`src/rtl/adc_display_scheduler.sv`:
```
// Rate-limited ADC-to-HEX display controller: captures the latest sample, converts it with a
// bit-serial double-dabble engine on each refresh tick and drives five active-low 7-seg digits.
module adc_display_scheduler #(
  parameter int unsigned UPDATE_DIV = 5_000_000,
  parameter bit          BLANK_LZ   = 1'b0
) (
  input  logic        clk,
  input  logic        rst,
  input  logic [13:0] in_data,
  input  logic        in_valid,
  input  logic        freeze,
  output logic        busy,
  output logic        upd_done,
  output logic [6:0]  d0,
  output logic [6:0]  d1,
  output logic [6:0]  d2,
  output logic [6:0]  d3,
  output logic [6:0]  d4
);

  localparam int unsigned     CntW   = (UPDATE_DIV > 1) ? $clog2(UPDATE_DIV) : 1;
  localparam logic [CntW-1:0] CntMax = CntW'(UPDATE_DIV - 1);

  typedef enum logic [1:0] {StIdle, StConv, StLatch} state_e;

  state_e          state_q, state_d;
  logic [CntW-1:0] cnt_q;
  logic            tick;
  logic [13:0]     sample_q;
  logic            have_sample_q;
  logic [13:0]     bin_q, bin_d;
  logic [19:0]     bcd_q, bcd_d, bcd_adj;
  logic [3:0]      bit_cnt_q, bit_cnt_d;
  logic            load;
  logic            latch_q;
  logic            lz_run;
  logic [6:0]      seg_enc [5];

  function automatic logic [6:0] seg7(input logic [3:0] dig);
    case (dig)
      4'd0:    seg7 = 7'h40;
      4'd1:    seg7 = 7'h79;
      4'd2:    seg7 = 7'h24;
      4'd3:    seg7 = 7'h30;
      4'd4:    seg7 = 7'h19;
      4'd5:    seg7 = 7'h12;
      4'd6:    seg7 = 7'h02;
      4'd7:    seg7 = 7'h78;
      4'd8:    seg7 = 7'h00;
      4'd9:    seg7 = 7'h10;
      default: seg7 = 7'h7F;
    endcase
  endfunction

  assign tick = (cnt_q == CntMax);

  // Free-running refresh divider; keeps counting through conversions and freeze.
  always_ff @(posedge clk or posedge rst) begin
    if (rst)       cnt_q <= '0;
    else if (tick) cnt_q <= '0;
    else           cnt_q <= cnt_q + CntW'(1);
  end

  // Latest-sample capture; a new sample in the load cycle wins over the clear.
  always_ff @(posedge clk or posedge rst) begin
    if (rst) begin
      sample_q      <= '0;
      have_sample_q <= 1'b0;
    end else if (in_valid) begin
      sample_q      <= in_data;
      have_sample_q <= 1'b1;
    end else if (load) begin
      have_sample_q <= 1'b0;
    end
  end

  // Double-dabble add-3 correction on every BCD nibble before the shift.
  always_comb begin
    bcd_adj = bcd_q;
    for (int i = 0; i < 5; i++) begin
      if (bcd_q[4*i +: 4] > 4'd4) bcd_adj[4*i +: 4] = bcd_q[4*i +: 4] + 4'd3;
    end
  end

  // FSM next state and conversion datapath.
  always_comb begin
    state_d   = state_q;
    bin_d     = bin_q;
    bcd_d     = bcd_q;
    bit_cnt_d = bit_cnt_q;
    load      = 1'b0;
    unique case (state_q)
      StIdle: begin
        // Ticks without a fresh sample or under freeze are dropped, not queued.
        if (tick && have_sample_q && !freeze) begin
          load      = 1'b1;
          bin_d     = sample_q;
          bcd_d     = '0;
          bit_cnt_d = '0;
          state_d   = StConv;
        end
      end
      StConv: begin
        {bcd_d, bin_d} = {bcd_adj[18:0], bin_q, 1'b0};
        bit_cnt_d      = bit_cnt_q + 4'd1;
        if (bit_cnt_q == 4'd13) state_d = StLatch;
      end
      StLatch: state_d = StIdle;
      default: state_d = StIdle;
    endcase
  end

  // FSM and datapath registers; busy and the latch strobe trail the state by one cycle.
  always_ff @(posedge clk or posedge rst) begin
    if (rst) begin
      state_q   <= StIdle;
      bin_q     <= '0;
      bcd_q     <= '0;
      bit_cnt_q <= '0;
      latch_q   <= 1'b0;
      busy      <= 1'b0;
    end else begin
      state_q   <= state_d;
      bin_q     <= bin_d;
      bcd_q     <= bcd_d;
      bit_cnt_q <= bit_cnt_d;
      latch_q   <= (state_q == StLatch);
      busy      <= (state_q != StIdle);
    end
  end

  // Segment encoding with optional leading-zero blanking; units digit is never blanked.
  always_comb begin
    lz_run = 1'b1;
    for (int i = 4; i >= 1; i--) begin
      lz_run     = lz_run & (bcd_q[4*i +: 4] == 4'd0);
      seg_enc[i] = (BLANK_LZ && lz_run) ? 7'h7F : seg7(bcd_q[4*i +: 4]);
    end
    seg_enc[0] = seg7(bcd_q[3:0]);
  end

  // Registered display outputs and the one-cycle update pulse.
  always_ff @(posedge clk or posedge rst) begin
    if (rst) begin
      upd_done <= 1'b0;
      d0       <= 7'h40;
      d1       <= 7'h40;
      d2       <= 7'h40;
      d3       <= 7'h40;
      d4       <= 7'h40;
    end else begin
      upd_done <= latch_q;
      if (latch_q) begin
        d0 <= seg_enc[0];
        d1 <= seg_enc[1];
        d2 <= seg_enc[2];
        d3 <= seg_enc[3];
        d4 <= seg_enc[4];
      end
    end
  end

endmodule

```
`config.mk`:
```
export PLATFORM = ihp-sg13g2
export DESIGN_NAME = adc_display_scheduler
export DESIGN_NICKNAME = d
export VERILOG_FILES = /design/src/rtl/adc_display_scheduler.sv
export SDC_FILE = /design/constraint.sdc
export NUM_CORES = 1
export LEC_CHECK = 0
export ABC_CLOCK_PERIOD_IN_PS = 3370
export BUFFER_PORTS_ARGS = -buffer_cell sg13g2_buf_2
export CAP_MARGIN = 20
export CORE_MARGIN = 20
export CORE_UTILIZATION = 59
export CTS_BUF_LIST = sg13g2_buf_8 sg13g2_buf_16
export DETAILED_ROUTE_END_ITERATION = 12
export PLACE_DENSITY = 0.82
export SKIP_CTS_REPAIR_TIMING = 1
export SYNTH_ARGS = -nofsm -noshare
export SYNTH_HDL_FRONTEND = slang
export SYNTH_SLANG_ARGS = --single-unit
```
`constraint.sdc`:
```
create_clock -name clk -period 3.37 [get_ports clk]
set_clock_uncertainty 0.05 [all_clocks]
set_input_delay 0.8425 -clock clk [delete_from_list [all_inputs] [get_ports clk]]
set_output_delay 0.8425 -clock clk [all_outputs]
set_load 0.005 [all_outputs]
```
# --- After elaboration in Yosys (flattened, before gate mapping) ---
# Memories as Yosys holds them, arrays and structs flattened. A register that Yosys moved wholly into a read port is not among the register bits.
# Index checks and enable logic that the tools add are counted.
# Widths: inputs -> output; s select.
word_totals:
  out_inout_bits: 37
  input_bits: 18
  n_memories: 5
  romBits: 560
  elab_cells: 61
  register_bits: 81
mem_list:
  columns: ["memory", "words", "word_bits", "read_ports", "rd_ports_with_merged_regs", "write_ports", "line_no", "rtl"]
  rows:
  - ["(name not given)", 16, 7, 1, 1, 0, "40", "case (dig)"]
  - ["(name not given)", 16, 7, 1, 1, 0, "40", null]
  - ["(name not given)", 16, 7, 1, 1, 0, "40", null]
  - ["(name not given)", 16, 7, 1, 1, 0, "40", null]
  - ["(name not given)", 16, 7, 1, 1, 0, "40", null]
op_classes:
  order_cmp: 5
  eq_ne: 6
  addsub: 7
  n_reduce_logical: 9
  n_mux: 19
op_table:
  columns: ["operator", "count"]
  rows:
  - ["$pmux 20 s2", 1]
  - ["$pmux 14 s2", 1]
  - ["$add 23x1->23 const B", 1]
  - ["$eq 23x23->1 const B", 1]
  - ["$mux 23", 1]
  - ["$gt 4x3->1 const B", 5]
  - ["$mux 20", 1]
  - ["$mux 4", 5]
  - ["$add 4x2->4 const B", 4]
  - ["$mux 14", 1]
  - ["$pmux 4 s2", 1]
  - ["$reduce_bool 2->1", 3]
  - ["$add 4x1->4 const B", 1]
  - ["$eq 4x4->1 const B", 1]
  - ["$mux 1", 4]
  - ["$mux 2", 2]
  - ["$ne 2x2->1 const B", 2]
  - ["$pmux 2 s2", 1]
  - ["$reduce_and 2->1", 2]
  - ["$add 3x2->3 const B", 1]
  - ["$mux 3", 1]
  - ["$eq 2x1->1 const B", 1]
  - ["$eq 2x2->1 const B", 1]
  - ["$logic_and 1x1->1", 2]
  - ["other kinds (2)", 2]

# --- Depth between registers and ports, before layout ---
# Gate-level depths: netlist of run 1.
depth:
  ltp_word: 7
  depth_mapped: 10
  depth_no_buf: 5

# --- Least setup slack after synthesis of run 1 ---
# OpenSTA, ideal clock, no wires.
synth_timing:
  path_type: "input -> register"
  from: "input freeze"
  to: "register bcd_q[13]"
  setup_ps: 119
  slack_ps: 1704
  path_buffers: 3
  t_required_ps: 3201
  arrival_time_ps: 1497
  path_stages: 7
  path_cell_list: "nor3_1 -> nand4_1 -> buf_4 -> and2_1 -> buf_4 -> buf_8 -> a21o_1"
synth_between:
  elab_chain_len: 4
synth_rtl:
  columns: ["item", "line_no", "rtl"]
  rows:
  - ["start, declared", "11", "input logic freeze,"]
  - ["$logic_not 1->1", "95", "if (tick && have_sample_q && !freeze) begin"]
  - ["$logic_and 1x1->1", "95", null]
  - ["$ne 2x2->1 (no source line)", null, null]
  - ["$reduce_and 2->1 (no source line)", null, null]
  - ["end signal, assigned", "118", "bcd_q <= '0;"]
  - ["end signal, assigned", "125", "bcd_q <= bcd_d;"]
  - ["end, declared", "32", "logic [19:0] bcd_q, bcd_d, bcd_adj;"]
# No other way between the ends.
# A chain may end at the register's enable or synchronous reset.

# --- Worst setup path in the final report of run 1 ---
layout_timing:
  from: "register cnt_q[15]"
  to: "register bin_q[8]"
layout_between:
  elab_chain_len: 5
layout_rtl:
  columns: ["item", "line_no", "rtl"]
  rows:
  - ["start, declared", "27", "logic [CntW-1:0] cnt_q;"]
  - ["start signal, assigned", "61", "else cnt_q <= cnt_q + CntW'(1);"]
  - ["$eq 23x23->1", "55", "assign tick = (cnt_q == CntMax);"]
  - ["$logic_and 1x1->1 (2 in series)", "95", null]
  - ["$ne 2x2->1 (no source line)", null, null]
  - ["$reduce_and 2->1 (no source line)", null, null]
  - ["end signal, assigned", "124", "bin_q <= bin_d;"]
  - ["end, declared", "31", "logic [13:0] bin_q, bin_d;"]
# No other way between the ends.

==> flow_metrics.tcl, run 1 <==
set metrics [dict create \
    finalPower_uw 3862 \
    synth.top_cell.area_share 0.5384 \
    rr_startpoint "cnt_q[15]" \
    crit_start "cnt_q[15]" \
    r2r_cells 7 \
    ant_nets 0 \
    die_w_um 173.8 \
    track_usage 0.08140 \
    fin_crit_sh 0.5184 \
    finalSetupViolations 0 \
    clk_latency_ns 0.36 \
    clockBufferDepth 3 \
    crit_slowest_cell "or4_1" \
    grt_max_degree 17 \
    gp_congestion 0.5365 \
    cp-end-kind "flip-flop" \
    arrival_ns 1.93 \
    fin_tns_setup_ns 0 \
    vdd_drop_max_v 0.005291 \
    r2r_setup_slack_ns 1.62 \
    synth_area_leader_cell "dfrbpq_1" \
    layout_commonest_cell "dfrbpq_1" \
    num_antenna_cells 0 \
    timing.rr.end "bin_q[8]" \
    cts.sinks 116 \
    routedWlPerCell_um 25.10 \
    max_stage_delay_ns 0.25 \
    rsz0062_at_grt "false" \
    synth-seq-cells 116 \
    dieArea_um2 30190 \
    status "finished with violations" \
    tightestPinTransition_ns 0.2606 \
    final_cell_mix "dfrbpq_1 (116), buf_1 (66), buf_2 (54), o21ai_1 (51), inv_1 (50)" \
    hold_viol 0 \
    timing_worst_setup_path_type "flip-flop to flip-flop" \
    syn_to_final_growth_pct 19.63 \
    drtIter0Drc 271 \
    metal3_length_um 7543 \
    synth_ff_type "dfrbpq_1" \
    metal2Wirelength_um 9610 \
    netlist_top_cells_area "dfrbpq_1 (54%), mux2_1 (8.3%), o21ai_1 (4.4%)" \
    synth_cells 590 \
    hold_path_class "flip-flop to flip-flop" \
    cap_violations 0 \
    drc 0 \
    start_util 0.6154 \
    clkTransAtPathRegs_ns 0.02 \
    viasPerCell 6.409 \
    synth_nets 608 \
    grt_pass1_wl_um 29290 \
    multiInputGateArea_um2 4199 \
    leakagePower_uw 0.3845 \
    num_rows 34 \
    layout-drive-gt1-share 0.1464 \
    die_h_um 173.8 \
    fp.coreArea_um2 17150 \
    drtPass1Iterations 4 \
    cp_cell_sequence "or4_1 -> nor4_1 -> nand4_1 -> buf_1 -> buf_1 -> mux2_1 -> mux2_1" \
    num_io_pins 55 \
    taps 0 \
    max_freq_ghz 0.5725 \
    relSlewSlack 0.8961 \
    cts_root_buf "buf_8" \
    syn_area_um2 10550 \
    final_max_slew_viol_count 0 \
    cts_max_level 5 \
    startpoint_type "flip-flop" \
    cts_buffers 49 \
    highest_layer "Metal5" \
    violations "max-fanout violations" \
    seqCellArea_um2 5683 \
    cts_tree "built" \
    drv_fanout 1 \
    routed-via-count 4595 \
    yosysWarnings 1 \
    fin_crit_ns 1.747 \
    p_per_area_nw_per_um2 305.9 \
    cp.required_ns 3.55 \
    cp_max_fo 8 \
    wl_metal4_um 831 \
    grt_overflow 0 \
    antenna_found_initial 0 \
    num-fill-cells 704 \
    ys_seq_area_frac 0.5384 \
    layout.nets 725 \
    wl_um 17990 \
    synthDistinctLibCells 31 \
    critPathCapture "bin_q[8]" \
    hpwl_um 12480 \
    grt_pass1_vias 4572 \
    port_buffers 54 \
    avgSynthCellArea_um2 17.89 \
]
## per-layer routing
metal	up-vias	global-route usage
Metal3	150	0.1189
Metal1	2365	-
Metal2	2078	0.2162
Metal5	-	0
Metal4	2	0.002238
## flip-flops by register name, indices dropped and copies added (netlist names), 2 cells and up
register / flops
cnt_q: 23
bcd_q: 20
bin_q: 14
sample_q: 14
d0: 7
d1: 7
d2: 7
d3: 7
d4: 7
bit_cnt_q: 4
state_q: 2
## how the worst min path moves through the flow
stage	from	endpoint	slack [ns]	cells past startpoint
floorplan	latch_q	upd_done	0.14	0
global placement	state_q[0]	latch_q	0.21	1
detailed placement	state_q[0]	latch_q	0.22	1
CTS	state_q[0]	latch_q	0.22	1
global route	state_q[0]	latch_q	0.23	1
finish	state_q[0]	latch_q	0.22	1
## critical path, delay by kind of cell (launching register included)
family                 cells  cell delay [ns]
buffers and inverters      2             0.44
flip-flops                 1             0.21
multiplexers               2             0.29
AND/OR/NAND/NOR            3             0.62
## power breakdown
group	total [uW]	switching, uW	internal (uW)
logic	42.8	24.7	18.0
registers	1860	5.55	1850
clock network	1960	549	1410
## final cells by class
class	count	share of cell area
sequential	116	0.4501
multi-input combinational	382	0.3325
clock buffer	49	0.1191
timing repair buffer	120	0.07674
inverter	38	0.01638
clock inverter	12	0.005173
## cell usage after synthesis, types with 3 or more instances
cell	number
nor2_1	37
inv_1	38
xnor2_1	28
dfrbpq_1	116
and2_1	5
buf_1	46
or2_1	11
buf_4	3
and3_1	4
nand2_1	26
a221oi_1	10
a22oi_1	9
nor2b_1	7
o21ai_1	51
nand4_1	9
xor2_1	5
nor3_1	18
mux2_1	48
nor4_1	8
a21o_1	20
a21oi_1	37
nand2b_1	11
nand3_1	30
buf_8	3
## metrics by stage
stage | setup WS, ns | std cells | hold WS (ns) | area (um2) | util
6_report | 1.623 | 717 | 0.2185 | 12630 | 0.7362
5_1_grt | 1.498 | 717 | 0.2333 | 12630 | 0.7362
4_1_cts | 1.621 | 717 | 0.2179 | 12630 | 0.7362
3_5_place_dp | 1.271 | 656 | 0.2178 | 11060 | 0.6447
3_3_place_gp | 1.344 | 656 | 0.2129 | 11060 | 0.6447
2_1_floorplan | 0.2809 | 590 | 0.1411 | 10550 | -
## kinds of logic after synthesis
group                     after synthesis  synth area share
DFF                                   116            0.5384
xor gates and xnor gates               33           0.04539
muxes                                  48           0.08252
AOI/OAI and AO/OA                     127            0.1227
buffers and inverters                  92           0.06378
and+or+nand+nor                       174            0.1472
No activity file was read; power rests on OpenSTA's default activity.
==> run 2: changes to the inputs <==
- ABC_CLOCK_PERIOD_IN_PS: 3370 -> 1600
- CORE_UTILIZATION: 59 -> 53
- PLACE_DENSITY: 0.82 -> 0.78
- clock period: 3.37 -> 1.6 ns (I/O delays scaled with it)
==> run 2 against run 1 <==
- cell area grew 0.80%
- fmax up 16%
- the flow still finishes with violations (max-fanout violations)
- global-route usage down 0.64 points
- critical endpoint is now bin_q[7]
- worst hold slack got worse by 0.052 ns
- via count is 0.94% lower
==> flow_metrics.tcl, run 2 (synthesized netlist as in run 1, its figures left out) <==
set metrics [dict create \
    fp.coreArea_um2 19140 \
    timing_worst_setup_path_type "flip-flop to flip-flop" \
    track_usage 0.07497 \
    place_inst 663 \
    max_freq_ghz 0.6657 \
    instances_no_fill 724 \
    cp-end-kind "flip-flop" \
    cts.sinks 116 \
    cts_buffers 49 \
    ant_nets 0 \
    taps 0 \
    start_util 0.5515 \
    clockBufferDepth 3 \
    fin_crit_sh 0.9389 \
    final_max_slew_viol_count 0 \
    num_rows 36 \
    die_w_um 181.1 \
    status "finished with violations" \
    vdd_drop_max_v 0.01259 \
    drtPass1Iterations 4 \
    cts_root_buf "buf_8" \
    num_io_pins 55 \
    tightestPinTransition_ns 0.2777 \
    drv_fanout 1 \
    fin_tns_setup_ns 0 \
    seqCellArea_um2 5683 \
    dieArea_um2 32800 \
    hold_path_class "input port to flip-flop" \
    leakagePower_uw 0.5031 \
    arrival_ns 1.69 \
    wl_um 17660 \
    clkTransAtPathRegs_ns 0.02 \
    largest_reg_flops 23 \
    die_h_um 181.1 \
    routed-via-count 4552 \
    clk_latency_ns 0.37 \
    hpwl_um 12700 \
    cts_max_level 5 \
    p_per_area_nw_per_um2 640.0 \
    drtIter0Drc 220 \
    syn_to_final_growth_pct 20.59 \
    drc 0 \
    fin_util 0.6651 \
    num-fill-cells 867 \
    layout.nets 732 \
    cp_max_fo 8 \
    grt_max_degree 17 \
    grt_pass1_wl_um 29150 \
    finalSetupViolations 0 \
    layout_commonest_cell "dfrbpq_1" \
    viasPerCell 6.287 \
    hold_viol 0 \
    largest_register "cnt_q" \
    routedWlPerCell_um 24.39 \
    violations "max-fanout violations" \
    antenna_found_initial 0 \
    final_cell_mix "dfrbpq_1 (116), buf_1 (66), buf_2 (59), o21ai_1 (51), inv_1 (49)" \
    startpoint_type "flip-flop" \
    cp.required_ns 1.79 \
    grt_pass1_vias 4620 \
    multiInputGateArea_um2 4220 \
    cap_violations 0 \
    relSlewSlack 0.8892 \
    cts_tree "built" \
    num_antenna_cells 0 \
    fin_crit_ns 1.502 \
    gp_congestion 0.5310 \
    layout-drive-gt1-share 0.1588 \
    port_buffers 54 \
    reg_top3 "cnt_q (23), bcd_q (20)" \
    rsz0062_at_grt "false" \
    grt_overflow 0 \
]
[run 2: changes by cell type in the layout (fill, tap and decap cells not counted)]
| cell | change |
|---|---|
| buf_2 | +5 |
| buf_4 | +2 |
| inv_1 | -1 |
| inv_4 | +1 |
| nor4_1 | -2 |
| nor4_2 | +2 |
[run 2: cell type report]
cell class / count / share of cell area
flip-flops and latches: 116 / 0.4465
inverters: 38 / 0.01668
multi-input cells: 382 / 0.3316
repair buffers: 127 / 0.08197
clock buffers: 49 / 0.1182
clock inverters: 12 / 0.005132
[run 2: per-stage QoR]
step	worst slack, ns	total power [uW]	instance area, um2	hold WS [ns]
after global placement	0.1599	4029	11140	0.2289
after floorplan	0.2592	3988	10560	0.1411
final	0.09771	8146	12730	0.1664
after global routing	0.001081	8371	12730	0.1406
after CTS	0.02731	8186	12710	0.1522
after detailed placement	0.04729	4033	11140	0.2333
[run 2: routing by layer]
layer,wire [um],track usage,vias up
Metal1,-,-,2389
Metal2,9510,0.1942,2067
Metal3,7553,0.1126,96
Metal4,595,0.002726,0
Metal5,0,0,-
[run 2: worst paths after layout]
path                       cells past startpoint  slack [ns]  startpoint           to
min reg2reg                                    2        0.24       d0[4]        d0[4]
max reg2reg                                    7         0.1   cnt_q[15]     bin_q[7]
min                                            3        0.17  in_data[0]  sample_q[0]
max                                            7         0.1   cnt_q[15]     bin_q[7]
max in group asynchronous                      4        0.84         rst        d4[6]
min in group asynchronous                      3        0.35         rst    bcd_q[13]
[run 2: worst max-delay path: stages, from the launching register on]
cell and delay (ns):
dfrbpq_1 0.21, or4_1 0.25, nor4_2 0.14, nand4_1 0.17, buf_4 0.13, buf_2 0.14
mux2_1 0.15, mux2_1 0.12
[run 2: power by group]
| part | switching (uW) | internal (uW) |
|---|---|---|
| registers | 12.0 | 3900 |
| logic | 52.8 | 40.6 |
| clock network | 1160 | 2980 |
==> run 3: changes to the inputs <==
- ABC_CLOCK_PERIOD_IN_PS: 1600 -> 1400
- CORE_UTILIZATION: 53 -> 59
- PLACE_DENSITY: 0.78 -> 0.82
- clock period: 1.6 -> 1.4 ns (I/O delays scaled with it)
==> run 3 against run 2 <==
- the flow still finishes with violations (max-fanout violations)
- via count rose by 4.9%
- fmax rose by 7.9%
- wire length rose by 6.1%
- first-iteration DRC count rose by 35%
- core utilization rose by 8.8 points
- clock power rose by 14%
- die area fell by 8.0%
- total power rose by 14%
- worst hold slack got worse by 0.060 ns
==> flow_metrics.tcl, run 3 (synthesized netlist as in run 1, its figures left out) <==
set metrics [dict create \
    hold_viol 0 \
    cts_root_buf "buf_8" \
    largest_reg_flops 23 \
    cap_violations 0 \
    taps 0 \
    num_io_pins 55 \
    fin_crit_ns 1.393 \
    grt_pass1_vias 4826 \
    routed-via-count 4775 \
    hold_path_class "input port to flip-flop" \
    num_antenna_cells 0 \
    rsz0062_at_grt "true" \
    gp_congestion 0.5331 \
    grt_overflow 0 \
    r2r_setup_slack_ns 0.007 \
    grt_max_degree 17 \
    fin_crit_sh 0.9948 \
    fin_tns_setup_ns 0 \
    drv_fanout 1 \
    violations "max-fanout violations" \
    cp.required_ns 1.59 \
    cp-end-kind "flip-flop" \
    ant_nets 0 \
    track_usage 0.08370 \
    die_w_um 173.8 \
    leakagePower_uw 0.3754 \
    vdd_drop_max_v 0.008113 \
    drc 0 \
    tightestPinTransition_ns 0.2595 \
    finalSetupViolations 0 \
    layout_commonest_cell "dfrbpq_1" \
    finalPower_uw 9298 \
    final_cell_mix "dfrbpq_1 (115), buf_2 (71), buf_1 (69), o21ai_1 (51), inv_1 (49)" \
    clk_latency_ns 0.36 \
    num_rows 34 \
    startpoint_type "flip-flop" \
    p_per_area_nw_per_um2 720.3 \
    dieArea_um2 30190 \
    grt_pass1_wl_um 30020 \
    port_buffers 54 \
    drtPass1Iterations 5 \
    final_max_slew_viol_count 0 \
    reg_top3 "cnt_q (23), bcd_q (20)" \
    cts_tree "built" \
    cp_max_fo 7 \
    arrival_ns 1.58 \
    cts.sinks 116 \
    num-fill-cells 672 \
    clkTransAtPathRegs_ns 0.02 \
    syn_to_final_growth_pct 22.30 \
    fin_util 0.7526 \
    fp.coreArea_um2 17150 \
    antenna_found_initial 0 \
    layout-drive-gt1-share 0.1763 \
    relSlewSlack 0.8965 \
    drtIter0Drc 297 \
    start_util 0.6154 \
    layout.nets 751 \
    routedWlPerCell_um 25.22 \
    status "finished with violations" \
    cts_buffers 49 \
    wl_um 18740 \
    largest_register "cnt_q" \
    die_h_um 173.8 \
    max_freq_ghz 0.7180 \
    cts_max_level 5 \
    timing_worst_setup_path_type "flip-flop to flip-flop" \
    clockBufferDepth 3 \
    viasPerCell 6.427 \
    hpwl_um 12960 \
]
[run 3: per-stage QoR]
step / hold WS, ns / cells / cell area [um2] / worst slack [ns]
floorplan: 0.1411 / 590 / 10560 / 0.05919
global placement: 0.2059 / 678 / 11290 / 0.05358
detailed placement: 0.2074 / 678 / 11290 / 0.01502
CTS: 0.09866 / 739 / 12860 / -0.01827
global route: 0.1011 / 743 / 12910 / -0.02960
finish: 0.1068 / 743 / 12910 / 0.007226
[run 3: final cells by class]
| cell class | instances | area [um2] | area share |
|---|---|---|---|
| sequential | 116 | 5685 | 0.4404 |
| clock inverter | 12 | 65.32 | 0.005060 |
| clock buffer | 49 | 1504 | 0.1165 |
| multi-input combinational | 382 | 4209 | 0.3261 |
| timing repair buffer | 146 | 1232 | 0.09545 |
| inverter | 38 | 212.3 | 0.01645 |
[run 3: power by group]
group / internal, uW / switching (uW) / total, uW
logic: 50.1 / 60.7 / 111
registers: 4460 / 14.9 / 4470
clock network: 3400 / 1310 / 4720
total: 7910 / 1390 / 9300
[run 3: worst max-delay path, stage by stage, from the launching register on]
cell and delay (ns):
dfrbpq_1 0.22, and4_1 0.22, and3_1 0.15, nand4_1 0.12, buf_4 0.12, buf_4 0.10, mux2_1 0.15, mux2_1 0.13
[run 3: metal layers]
layer,global-route usage,routed length (um)
Metal4,0.002985,982
Metal3,0.1240,7837
Metal5,0,2
Metal2,0.2194,9915
[run 3: path summary, 6_finish.rpt]
kind / from / endpoint / depth (start not counted)
setup / recovery: cnt_q[1] / bin_q[1] / 7
min in group asynchronous: rst / sample_q[2] / 3
max in group asynchronous: rst / cnt_q[19] / 4
hold reg to reg: latch_q / upd_done / 0
setup reg to reg: cnt_q[1] / bin_q[1] / 7
hold / removal: in_data[0] / sample_q[0] / 3
